<file path="config.mk">
export PLATFORM = ihp-sg13g2
export DESIGN_NAME = sdram_test_master
export DESIGN_NICKNAME = d
export VERILOG_FILES = /design/src/rtl/sdram_test_master.sv
export SDC_FILE = /design/constraint.sdc
export NUM_CORES = 1
export LEC_CHECK = 0
export BUFFER_PORTS_ARGS = -buffer_cell sg13g2_buf_2
export CAP_MARGIN = 20
export CORE_AREA = 22 22 224 247
export CTS_BUF_LIST = sg13g2_buf_4
export DETAILED_ROUTE_END_ITERATION = 8
export DIE_AREA = 0 0 246 269
export GPL_TIMING_DRIVEN = 0
export PLACE_DENSITY_LB_ADDON = 0.3
export SLEW_MARGIN = 10
export SYNTH_ARGS = -nofsm -noshare
export SYNTH_HDL_FRONTEND = slang
export SYNTH_SLANG_ARGS = --single-unit
</file>
<file path="constraint.sdc">
create_clock -name sys_clk -period 4.02 [get_ports sys_clk]
set_input_delay 0 -clock sys_clk [delete_from_list [all_inputs] [get_ports sys_clk]]
set_output_delay 0 -clock sys_clk [all_outputs]
set_load 0.01 [all_outputs]
</file>
<file path="src/rtl/sdram_test_master.sv">
// Write-then-readback memory tester driving the SDRAM controller's sys_* request port.
// Define SDRAM_TEST_LFSR_EN to replace the address-derived pattern with a 16-bit LFSR sequence.
module sdram_test_master #(
  parameter logic [21:0] START_ADDR  = 22'h000000,
  parameter logic [21:0] END_ADDR    = 22'h3FFFFF,
  parameter int unsigned TIMEOUT_CYC = 16384,
  parameter logic [15:0] PAT_SEED    = 16'hACE1
) (
  input  logic        sys_clk,
  input  logic        sys_rst_n,
  input  logic        start,
  output logic [21:0] sys_addr,
  output logic [15:0] sys_data_to_sdram,
  output logic        sys_write_rq,
  output logic        sys_read_rq,
  input  logic [15:0] sys_data_from_sdram,
  input  logic        sys_data_from_sdram_valid,
  input  logic        sys_write_done,
  output logic        busy,
  output logic        done,
  output logic        pass,
  output logic        timeout,
  output logic [15:0] error_count,
  output logic [21:0] fail_addr,
  output logic [15:0] fail_exp,
  output logic [15:0] fail_got
);
  localparam int TW = $clog2(TIMEOUT_CYC + 1);

  typedef enum logic [2:0] {IDLE, WR_REQ, RD_REQ, RD_CHK, FINISH} state_t;
  state_t state, state_nxt;

  logic [21:0]   addr_q;
  logic [15:0]   pat_q, rd_data_q;
  logic [TW-1:0] tmo_cnt;
  logic          wr_pend, rd_pend, last, tmo_hit;
  logic [21:0]   addr_inc;
  logic [15:0]   pat_first, pat_adv;

  assign last     = (addr_q == END_ADDR);
  assign addr_inc = addr_q + 22'd1;
  assign tmo_hit  = (tmo_cnt == TW'(TIMEOUT_CYC - 1));

`ifdef SDRAM_TEST_LFSR_EN
  // x^16+x^14+x^13+x^11+1, shifting right with feedback into bit 15
  assign pat_first = PAT_SEED;
  assign pat_adv   = {pat_q[0] ^ pat_q[2] ^ pat_q[3] ^ pat_q[5], pat_q[15:1]};
`else
  function automatic logic [15:0] pat_of(input logic [21:0] a);
    return a[15:0] ^ {10'b0, a[21:16]} ^ PAT_SEED;
  endfunction
  assign pat_first = pat_of(START_ADDR);
  assign pat_adv   = pat_of(addr_inc);
`endif

  always_ff @(posedge sys_clk or negedge sys_rst_n)
    if (!sys_rst_n) state <= IDLE;
    else            state <= state_nxt;

  always_comb begin
    state_nxt = state;
    unique case (state)
      IDLE:    if (start) state_nxt = WR_REQ;
      WR_REQ:  if (sys_write_done) state_nxt = last ? RD_REQ : WR_REQ;
               else if (tmo_hit) state_nxt = FINISH;
      RD_REQ:  if (sys_data_from_sdram_valid) state_nxt = RD_CHK;
               else if (tmo_hit) state_nxt = FINISH;
      RD_CHK:  state_nxt = last ? FINISH : RD_REQ;
      FINISH:  state_nxt = IDLE;
      default: state_nxt = IDLE;
    endcase
  end

  always_comb begin
    wr_pend = (state == WR_REQ);
    rd_pend = (state == RD_REQ);
    busy    = (state == WR_REQ) || (state == RD_REQ) || (state == RD_CHK);
  end

  // Gating by the completion pulse keeps the controller from seeing a stale request.
  assign sys_write_rq      = wr_pend & ~sys_write_done;
  assign sys_read_rq       = rd_pend & ~sys_data_from_sdram_valid;
  assign sys_addr          = busy ? addr_q : 22'h0;
  assign sys_data_to_sdram = busy ? pat_q  : 16'h0;
  assign pass              = done & (error_count == 16'h0) & ~timeout;

  always_ff @(posedge sys_clk or negedge sys_rst_n) begin
    if (!sys_rst_n) begin
      addr_q      <= START_ADDR;
      pat_q       <= PAT_SEED;
      rd_data_q   <= '0;
      tmo_cnt     <= '0;
      done        <= 1'b0;
      timeout     <= 1'b0;
      error_count <= '0;
      fail_addr   <= '0;
      fail_exp    <= '0;
      fail_got    <= '0;
    end else begin
      unique case (state)
        IDLE: if (start) begin
          addr_q      <= START_ADDR;
          pat_q       <= pat_first;
          tmo_cnt     <= '0;
          done        <= 1'b0;
          timeout     <= 1'b0;
          error_count <= '0;
          fail_addr   <= '0;
          fail_exp    <= '0;
          fail_got    <= '0;
        end
        WR_REQ: begin
          if (sys_write_done) begin
            tmo_cnt <= '0;
            if (last) begin
              addr_q <= START_ADDR;
              pat_q  <= pat_first;
            end else begin
              addr_q <= addr_inc;
              pat_q  <= pat_adv;
            end
          end else if (tmo_hit) begin
            timeout <= 1'b1;
            done    <= 1'b1;
          end else tmo_cnt <= tmo_cnt + 1'b1;
        end
        RD_REQ: begin
          if (sys_data_from_sdram_valid) rd_data_q <= sys_data_from_sdram;
          else if (tmo_hit) begin
            timeout <= 1'b1;
            done    <= 1'b1;
          end else tmo_cnt <= tmo_cnt + 1'b1;
        end
        RD_CHK: begin
          if (rd_data_q != pat_q) begin
            if (error_count != 16'hFFFF) error_count <= error_count + 16'd1;
            if (error_count == 16'h0) begin
              fail_addr <= addr_q;
              fail_exp  <= pat_q;
              fail_got  <= rd_data_q;
            end
          end
          tmo_cnt <= '0;
          if (last) done <= 1'b1;
          else begin
            addr_q <= addr_inc;
            pat_q  <= pat_adv;
          end
        end
        default: ;
      endcase
    end
  end
endmodule
</file>
=== After elaboration in Yosys (flattened, before gate mapping) ===
Cells that the tools add are included.

* Bits in writable memories: 0
* Latch bits: 0
* Bits in registers: 144
* Output and inout bits: 114
* Memories: 0
* Logic and storage cells: 101
* ROM bits: 0

* Bitwise logic cells: 9
* Eq/ne operators: 16
* Add/subtract/negate cells: 3
* Muxes and demuxes: 47
* $mul: 0
* Reduce and logical (&&, ||, !) cells: 15
* Shift operators: 0
* $lt $le $gt $ge: 0
* Divide/modulo/power cells: 0

{| class="wikitable"
|+ Operator list
! kind !! count
|-
| $mux 16 || 12
|-
| $mux 22 || 7
|-
| $pmux 16 s2 || 3
|-
| $pmux 22 s3 || 1
|-
| $mux 15 || 4
|-
| $pmux 15 s4 || 1
|-
| $pmux 16 s3 || 1
|-
| $pmux 22 s2 || 1
|-
| $add 22x1->22 const B || 1
|-
| $eq 22x22->1 const B || 1
|-
| $add 16x1->16 const B || 1
|-
| $logic_not 16->1 || 1
|-
| $ne 16x16->1 || 1
|-
| $ne 16x16->1 const B || 1
|-
| $reduce_and 4->1 || 4
|-
| $xor 16x6->16 || 1
|-
| $add 15x1->15 const B || 1
|-
| $eq 15x14->1 const B || 1
|-
| $mux 3 || 5
|-
| $ne 2x2->1 const B || 6
|-
| $pmux 3 s4 || 1
|-
| $mux 1 || 8
|-
| $not 8->8 || 1
|-
| $eq 3x2->1 const B || 2
|-
| 15 further kinds || 24
|}

=== Longest topological paths before layout ===
Gate-level depths: netlist (run 1).

* Word-level depth: 6
* Gate-level depth with buffers: 10
* Depth with buffers taken out: 6

=== Worst setup path before layout (run 1) ===
OpenSTA, ideal clock, no wires.

* Path kind: register -> register
* From: register addr_q[9] (netlist name)
* To: register fail_exp[1]
* Path buffers: 3
* Data arrival time: 1.244 ns
* Stages on the path, launching flop included: 10
* Data required time: 3.903 ns
* Path slack: 2.659 ns
* Library setup time: 0.117 ns
* Path through: dfrbpq_1 buf_4 xor2_1 or4_1 or4_1 o21ai_1 buf_4 buf_4 and2_1 a21o_1

{| class="wikitable"
|+ RTL lines
! what !! RTL line !! source
|-
| end signal, assigned || 139 || <nowiki>fail_exp <= pat_q;</nowiki>
|-
| end, declared || 25 || <nowiki>output logic [15:0] fail_exp,</nowiki>
|}

=== Final worst setup path (run 1) ===
* From: register addr_q[9]
* To: register addr_q[4]

* Word-level cells in the longest chain between the ends: 4

{| class="wikitable"
|+ RTL lines
! what !! RTL line !! source
|-
| start, declared || 33 || <nowiki>logic [21:0] addr_q;</nowiki>
|-
| start signal, assigned || 119 || <nowiki>addr_q <= addr_inc;</nowiki>
|-
| start signal, assigned || 146 || <nowiki>addr_q <= addr_inc;</nowiki>
|-
| $eq 22x22->1 (*) || 40 || <nowiki>assign last = (addr_q == END_ADDR);</nowiki>
|-
| $mux 22 || 115 || <nowiki>if (last) begin</nowiki>
|-
| $mux 22 || 113 || <nowiki>if (sys_write_done) begin</nowiki>
|-
| $pmux 22 s3 || 100 || <nowiki>unique case (state)</nowiki>
|}

Every way passes the cells marked *; elsewhere a longest branch is shown, timed or not. The select of a mux whose other input is x is not followed.
A chain may end at the register's enable or synchronous reset.

==> results.json, run 1 <==
{
  "run_status": "complete, but fails checks",
  "violations": "max-fanout violations",
  "hp-class": "in -> reg",
  "grt_pass1_vias": 6692,
  "avgRoutedWirePerCell_um": 33.13,
  "area_growth_pct": 20.91,
  "grt_pass1_wl_um": 51810,
  "maxSlewViolCount": 0,
  "yosysWarnings": 1,
  "cts_tree": "built",
  "crit_type": "reg -> reg",
  "crit_fanout": 8,
  "timing.fmax_mhz": 429.3,
  "avgViaCountPerCell": 6.287,
  "ys_ff_latch": 136,
  "clkSinkCount": 136,
  "yosysTopAreaCell": "dfrbpq_1",
  "grt_max_degree": 17,
  "hold_viol_final": 0,
  "fin_area_sq_um": 16010,
  "multi_input_area_sq_um": 5712,
  "setup_viol_count_final": 0,
  "syn_avg_cell_area_sq_um": 17.06,
  "num_rows": 59,
  "clock_path_buffers": 3,
  "syn-instance-count": 776,
  "cts_max_level": 5,
  "start_util": 0.2945,
  "vias": 6614,
  "rsz0062_at_grt": "no",
  "dpl-instance-area_sq_um": 14930,
  "cts_root_buf": "buf_4",
  "antenna_found_initial": 0,
  "drt_iter0_drc": 387,
  "nFillCells": 2932,
  "syn-num-nets": 797,
  "fanout_violations": 1,
  "synth_top_area_share": 0.5032,
  "crit_path_top_delay_cell": "nor3_1",
  "period_needed_ps": 2329,
  "instances_no_fill": 1052,
  "max_slew_margin": 0.8618,
  "syn_area_sq_um": 13240,
  "antenna_left": 0,
  "peakVddDrop_mv": 2.895,
  "total_power_mw": 3.134,
  "nNetsFinal": 1067,
  "cts_buffers": 49,
  "cts.clk_slew.worst_paths_ps": 40,
  "dpl.cell_count": 975,
  "path_delay_family": "buffers and inverters",
  "portBuffers": 134,
  "drc": 0,
  "fp.dieW_um": 246,
  "arrival_ps": 2590,
  "ys.flop_type": "dfrbpq_1",
  "dr.pass1.iters": 4,
  "worstPathCellList": "buf_4, buf_1, nand3_1, nor3_1, nand3_1, buf_2, nand3_1, buf_4, buf_1, buf_8, buf_1, o21ai_1",
  "grt_usage": 0.06976,
  "die_height_um": 269,
  "antenna_cells": 0,
  "required_ps": 4280,
  "worst_pin_slew_ps": 346.6,
  "power_density_nw_per_um2": 195.8,
  "fin_crit_sh": 0.5794,
  "die_area_sq_um": 66170,
  "ioPinCount": 135,
  "cp.buffers_inverters": 7,
  "slowest_delay_ps": 330,
  "synth-seq-area-share": 0.5032,
  "clock_latency_ps": 400,
  "ys_types": 35,
  "critPathCaptureType": "register",
  "register_area_sq_um": 6662,
  "leakagePower_nw": 1882,
  "routed_wl_um": 34850,
  "maxCapViolations": 0,
  "yosys-top-cells-area": "dfrbpq_1 50%, a21o_1 7.1%, and2_1 5.2%, o21ai_1 4.2%, mux2_1 2.7%",
  "drive_above_1_share": 0.2262,
  "hpwl_um": 27160,
  "fin_worst_skew_ps": 14.71,
  "place_congestion": 0.5303,
  "taps": 0,
  "grt-ovfl-total": 0,
  "tns_ps": 0,
  "synth.most_common_cell": "dfrbpq_1",
  "critPathLaunchType": "register",
  "design.core.area_sq_um": 44960,
  "yosys-top-cells-count": "136 x dfrbpq_1, 76 x and2_1, 74 x a21o_1"
}
[timing repair]
item | CTS | global route
setup buffers | 0 | 0
gates resized for setup | 0 | 0
endpoints found under the hold margin | 20 | 0
hold buffers | 20 | 0
[worst paths after layout]
| kind | start | end | slack, ps | depth (start not counted) |
|---|---|---|---|---|
| max reg2reg | addr_q[9]$_DFFE_PN0P_ | addr_q[4]$_DFFE_PN0P_ | 1690 | 12 |
| max | addr_q[9]$_DFFE_PN0P_ | addr_q[4]$_DFFE_PN0P_ | 1690 | 12 |
| min in group asynchronous | sys_rst_n | done$_DFFE_PN0P_ | 180 | 3 |
| min reg2reg | tmo_cnt[13]$_DFFE_PN0P_ | tmo_cnt[13]$_DFFE_PN0P_ | 290 | 2 |
| min | sys_data_from_sdram[5] | rd_data_q[5]$_DFFE_PN0P_ | 170 | 3 |
| max in group asynchronous | sys_rst_n | fail_addr[13]$_DFFE_PN0P_ | 3420 | 4 |
[logic make-up after synthesis]
kind of cell	share of synthesized area
DFF	0.5032
buffers and inverters	0.06550
muxes	0.02741
and+or+nand+nor	0.2197
AOI/OAI and AO/OA	0.1481
xor gates and xnor gates	0.03618
[metrics by stage]
stage	hold slack, ps	setup slack (ps)	utilization
after CTS	140.8	1745	0.3561
final	165.3	1691	0.3561
after global placement	193.3	1963	0.3216
after floorplan	37.63	2659	-
after detailed placement	195.7	1764	0.3320
after global routing	118.1	1546	0.3561
[flip-flops by register name, summed over array words and instances (netlist names)]
name and count:
addr_q 22, done 1, error_count 16, fail_addr 22, fail_exp 12, fail_got 16, pat_q 12, rd_data_q 16
state 3, timeout 1, tmo_cnt 15
[layout by cell type (no fill, tap or decap)]
| cell | count |
|---|---|
| nand3_1 | 31 |
| nor2_2 | 3 |
| o21ai_1 | 62 |
| nor2b_2 | 1 |
| nor3_2 | 2 |
| xor2_1 | 15 |
| or3_1 | 10 |
| and2_1 | 76 |
| nand4_1 | 21 |
| nor2_1 | 30 |
| nor4_1 | 13 |
| nand2_1 | 40 |
| buf_4 | 58 |
| and4_1 | 10 |
| nor3_1 | 21 |
| nand3b_1 | 3 |
| a22oi_1 | 7 |
| nand2b_1 | 11 |
| nor2b_1 | 14 |
| and3_1 | 7 |
| a221oi_1 | 1 |
| dlygate4sd3_1 | 20 |
| nor4_2 | 2 |
| a21oi_1 | 39 |
| buf_1 | 98 |
| dfrbpq_1 | 136 |
| mux2_1 | 20 |
| or4_1 | 2 |
| buf_2 | 165 |
| or2_1 | 9 |
| inv_1 | 26 |
| buf_8 | 5 |
| xnor2_1 | 18 |
| nand2_2 | 1 |
| a21o_2 | 1 |
| a21o_1 | 74 |
[report_power, final]
part | total (mW) | internal, mW | switching [mW]
combinational | 0.364 | 0.157 | 0.207
clock | 0.824 | 0.450 | 0.372
sequential | 1.95 | 1.90 | 0.0453
[cell type report]
cell class	count	area share
plain buffers	78	0.04805
repair buffers	219	0.1258
multi-input cells	544	0.3568
inverters	18	0.006120
clock inverters	8	0.002720
clock buffers	49	0.04442
flip-flops and latches	136	0.4161
[worst min-delay path, stage by stage]
cell,delay (ps)
dlygate4sd3_1,340
buf_2,70
mux2_1,80
[layer usage]
layer	up-vias	global-route usage	wire length [um]
Metal5	-	0	51
Metal4	14	0.0009194	832
Metal3	158	0.1121	15760
Metal2	3109	0.1726	18210
Metal1	3333	-	-
Note: power is estimated with default switching activity, not from simulation.
==> inputs of run 2 (changes only) <==
clock period = 2 ns   (was 4.02 ns; I/O delays follow)
==> results.json, run 2 (synthesis gave the netlist of run 1 again) <==
{
  "grt_max_degree": 17,
  "start_util": 0.2945,
  "antenna_cells": 0,
  "leakagePower_nw": 1880,
  "fin_worst_skew_ps": 13.93,
  "wl_metal4_um": 788,
  "power_density_nw_per_um2": 392.2,
  "crit_path_top_delay_cell": "and4_1",
  "fp.dieW_um": 246,
  "antenna_found_initial": 0,
  "drc": 0,
  "drt_iter0_drc": 332,
  "maxCapViolations": 0,
  "avgRoutedWirePerCell_um": 33.17,
  "cts_max_level": 5,
  "grt_usage": 0.06979,
  "critPathLaunchType": "register",
  "dr.pass1.iters": 4,
  "dpl-instance-area_sq_um": 14930,
  "hold_viol_final": 0,
  "design.core.area_sq_um": 44960,
  "routed_wl_um": 34990,
  "metal3_length_um": 15870,
  "place_congestion": 0.5303,
  "cp.buffers_inverters": 8,
  "fin_crit_sh": 0.9418,
  "hp-class": "in -> reg",
  "taps": 0,
  "cts_tree": "built",
  "num_rows": 59,
  "area_growth_pct": 21.31,
  "clock_latency_ps": 400,
  "peakVddDrop_mv": 5.826,
  "clkSinkCount": 136,
  "final_common_cell": "buf_2",
  "arrival_ps": 2140,
  "wl_metal2_um": 18310,
  "period_needed_ps": 1884,
  "setup_viol_count_final": 0,
  "crit_type": "reg -> reg",
  "grt_pass1_wl_um": 51840,
  "total_power_mw": 6.300,
  "nNetsFinal": 1070,
  "slowest_delay_ps": 200,
  "reg_top3": "addr_q (22), fail_addr (22)",
  "run_status": "complete, but fails checks",
  "cts_buffers": 49,
  "path_delay_family": "buffers and inverters",
  "clock_path_buffers": 3,
  "required_ps": 2260,
  "hpwl_um": 27160,
  "rsz0062_at_grt": "no",
  "worst_pin_slew_ps": 349.1,
  "maxSlewViolCount": 0,
  "final_cell_mix": "171 x buf_2, 136 x dfrbpq_1, 94 x buf_1",
  "portBuffers": 134,
  "tns_ps": 0,
  "ioPinCount": 135,
  "max_slew_margin": 0.8608,
  "drive_above_1_share": 0.2351,
  "avgViaCountPerCell": 6.293,
  "cts.clk_slew.worst_paths_ps": 40,
  "timing.fmax_mhz": 530.9,
  "fanout_violations": 1,
  "cts_root_buf": "buf_4",
  "fin_area_sq_um": 16060,
  "grt_pass1_vias": 6699,
  "crit_fanout": 8,
  "hold_ws_ps": 162.7,
  "die_area_sq_um": 66170,
  "violations": "max-fanout violations",
  "vias": 6639,
  "grt-ovfl-total": 0,
  "worstPathCellList": "buf_1, buf_1, and4_1, buf_1, nand3_1, buf_2, nand3_1, buf_4, buf_2, buf_8, buf_2, o21ai_1",
  "fin_util": 0.3573,
  "critPathCaptureType": "register",
  "antenna_left": 0,
  "die_height_um": 269
}
[run 2: per-stage QoR]
| stage | std cells | setup slack, ps |
|---|---|---|
| finish | 1055 | 116.4 |
| global route | 1055 | 2.182 |
| global placement | 910 | -56.73 |
| floorplan | 776 | 639.2 |
| detailed placement | 975 | -256.3 |
| CTS | 1053 | 55.53 |
[run 2: what timing repair did]
item	in CTS	in global routing
setup buffers	1	2
gates resized for setup	4	7
pin swaps	1	3
endpoints found under the setup margin	9	35
hold buffers	20	0
hold endpoints to repair	20	0
gates cloned	0	0
[run 2: routing by layer]
layer,up-vias,track usage,part of all wire
Metal5,-,0,0.00077
Metal1,3341,-,-
Metal2,3134,0.1726,0.52
Metal4,4,0.0009194,0.023
Metal3,160,0.1122,0.45
[run 2: final timing paths]
kind / startpoint / end / slack (ps) / depth (start not counted)
setup / recovery: addr_q[3]$_DFFE_PN0P_ / addr_q[4]$_DFFE_PN0P_ / 120 / 12
setup reg to reg: addr_q[3]$_DFFE_PN0P_ / addr_q[4]$_DFFE_PN0P_ / 120 / 12
hold / removal: sys_data_from_sdram[5] / rd_data_q[5]$_DFFE_PN0P_ / 160 / 3
max in group asynchronous: sys_rst_n / fail_addr[13]$_DFFE_PN0P_ / 1410 / 4
hold reg to reg: tmo_cnt[13]$_DFFE_PN0P_ / tmo_cnt[13]$_DFFE_PN0P_ / 290 / 2
min in group asynchronous: sys_rst_n / done$_DFFE_PN0P_ / 180 / 3
[run 2: power breakdown]
part           internal [mW]  switching [mW]
combinational          0.316           0.421
sequential              3.82          0.0911
clock                  0.905           0.743
[run 2: worst register-to-register path, stage delays in order, from the launching register on]
cell and delay [ps]:
dfrbpq_1 170, buf_1 90, buf_1 190, and4_1 200, buf_1 140, nand3_1 90, buf_2 120, nand3_1 120
buf_4 140, buf_2 140, buf_8 110, buf_2 140, o21ai_1 110
[run 2: layout make-up]
cell class / count / area [sq um]
Timing Repair Buffer: 222 / 2052
Inverter: 18 / 97.98
Sequential cell: 136 / 6662
Clock inverter: 8 / 43.55
Clock buffer: 49 / 711.2
Multi-Input combinational cell: 544 / 5724
Fill cell: 2930 / 28900
Buffer: 78 / 771.1
==> inputs of run 3 (changes only) <==
CORE_AREA = 22 22 195 284   (was 22 22 224 247)
DIE_AREA = 0 0 217 306   (was 0 0 246 269)
==> results.json, run 3 (synthesis gave the netlist of run 1 again) <==
{
  "instances_no_fill": 1055,
  "place_congestion": 0.5269,
  "grt_max_degree": 17,
  "avgViaCountPerCell": 6.308,
  "grt_pass1_vias": 6820,
  "hp-class": "in -> reg",
  "rsz0062_at_grt": "no",
  "cts_tree": "built",
  "violations": "max-fanout violations",
  "design.core.area_sq_um": 45070,
  "arrival_ps": 2140,
  "grt_usage": 0.07335,
  "grt_pass1_wl_um": 53420,
  "wl_metal4_um": 1115,
  "maxCapViolations": 0,
  "routed_wl_um": 36000,
  "wl_metal2_um": 20090,
  "portBuffers": 134,
  "antenna_left": 0,
  "nNetsFinal": 1070,
  "crit_type": "reg -> reg",
  "fanout_violations": 1,
  "die_area_sq_um": 66400,
  "vias": 6655,
  "crit_fanout": 8,
  "metal3_length_um": 14760,
  "final_common_cell": "buf_2",
  "critPathCaptureType": "register",
  "fin_util": 0.3564,
  "leakagePower_nw": 1884,
  "avgRoutedWirePerCell_um": 34.12,
  "cts_buffers": 49,
  "critPathLaunchType": "register",
  "final_cell_mix": "175 x buf_2, 136 x dfrbpq_1, 91 x buf_1",
  "peakVddDrop_mv": 8.300,
  "maxSlewViolCount": 0,
  "drc": 0,
  "start_util": 0.2938,
  "area_growth_pct": 21.32,
  "grt-ovfl-total": 0,
  "clock_path_buffers": 3,
  "run_status": "complete, but fails checks",
  "fp.dieW_um": 217,
  "ioPinCount": 135,
  "num_rows": 69,
  "taps": 0,
  "cts_root_buf": "buf_4",
  "fin_crit_sh": 0.9345,
  "dr.pass1.iters": 4,
  "reg_top3": "addr_q (22), fail_addr (22)",
  "cts.clk_slew.worst_paths_ps": 40,
  "fin_worst_skew_ps": 12.03,
  "dpl.cell_count": 974,
  "setup_viol_count_final": 0,
  "hpwl_um": 27650,
  "cts_max_level": 5,
  "drt_iter0_drc": 384,
  "clock_latency_ps": 400,
  "worst_pin_slew_ps": 297.3,
  "power_density_nw_per_um2": 393.5,
  "period_needed_ps": 1869,
  "antenna_cells": 0,
  "clkSinkCount": 136,
  "die_height_um": 306,
  "required_ps": 2270,
  "hold_viol_final": 0,
  "timing.fmax_mhz": 535.1,
  "max_slew_margin": 0.8815,
  "drive_above_1_share": 0.2398,
  "antenna_found_initial": 0
}
[run 3: per-layer routing]
| metal | GRT usage | vias to the layer above | share of wire |
|---|---|---|---|
| Metal4 | 0.001940 | 2 | 0.031 |
| Metal5 | 0 | - | 0.00067 |
| Metal2 | 0.1965 | 3178 | 0.56 |
| Metal3 | 0.1059 | 147 | 0.41 |
| Metal1 | - | 3328 | - |
[run 3: cell type report]
| cell class | count | area (sq um) |
|---|---|---|
| buffer | 78 | 771.1 |
| clock buffer | 49 | 711.2 |
| clock inverter | 8 | 43.55 |
| fill | 2948 | 29010 |
| inverter | 18 | 99.79 |
| multi-input combinational | 544 | 5726 |
| sequential | 136 | 6662 |
| timing repair buffer | 222 | 2050 |
[run 3: timing repair]
action / CTS / global route
setup buffers: 0 / 5
cloned: 0 / 0
hold buffers: 19 / 0
endpoints found under the hold margin: 20 / 0
resized for setup: 5 / 9
pin swaps: 0 / 3
setup endpoints to repair: 14 / 81
[run 3: power breakdown]
| group | total, mW | switching [mW] | internal [mW] |
|---|---|---|---|
| Combinational | 0.746 | 0.422 | 0.323 |
| Clock | 1.66 | 0.758 | 0.905 |
| Sequential | 3.91 | 0.0891 | 3.82 |
| Total | 6.32 | 1.27 | 5.05 |
[run 3: through the flow]
step	setup WS, ps	TNS [ps]	power, mW	cell area, sq um	hold slack (ps)
floorplan	639.2	0	4.319	13240	37.63
global placement	-71.72	-4029	4.639	14460	193.9
detailed placement	-251.7	-1920	4.669	14920	193.1
CTS	20.40	0	6.342	16000	0.9615
global route	18.67	0	6.566	16060	12.45
finish	131.0	0	6.321	16060	12.51
[run 3: critical path: stages, from the launching register on]
cell	delay (ps)
dfrbpq_1	180
buf_4	100
buf_2	150
nand3_1	200
nor3_2	190
nand3_1	110
buf_2	120
nand3_1	80
buf_4	120
buf_2	140
buf_8	110
buf_2	140
o21ai_1	90
[run 3: path summary, 6_finish.rpt]
path / startpoint / endpoint / slack, ps / cells past startpoint
worst max-delay path: addr_q[9]$_DFFE_PN0P_ / pat_q[11]$_DFFE_PN1P_ / 130 / 12
worst min-delay path: start / state[0]$_DFFE_PN0P_ / 10 / 4
worst max register to register: addr_q[9]$_DFFE_PN0P_ / pat_q[11]$_DFFE_PN1P_ / 130 / 12
worst min register to register: tmo_cnt[13]$_DFFE_PN0P_ / tmo_cnt[13]$_DFFE_PN0P_ / 290 / 2
max in group asynchronous: sys_rst_n / fail_addr[14]$_DFFE_PN0P_ / 1140 / 5
min in group asynchronous: sys_rst_n / fail_addr[4]$_DFFE_PN0P_ / 230 / 3
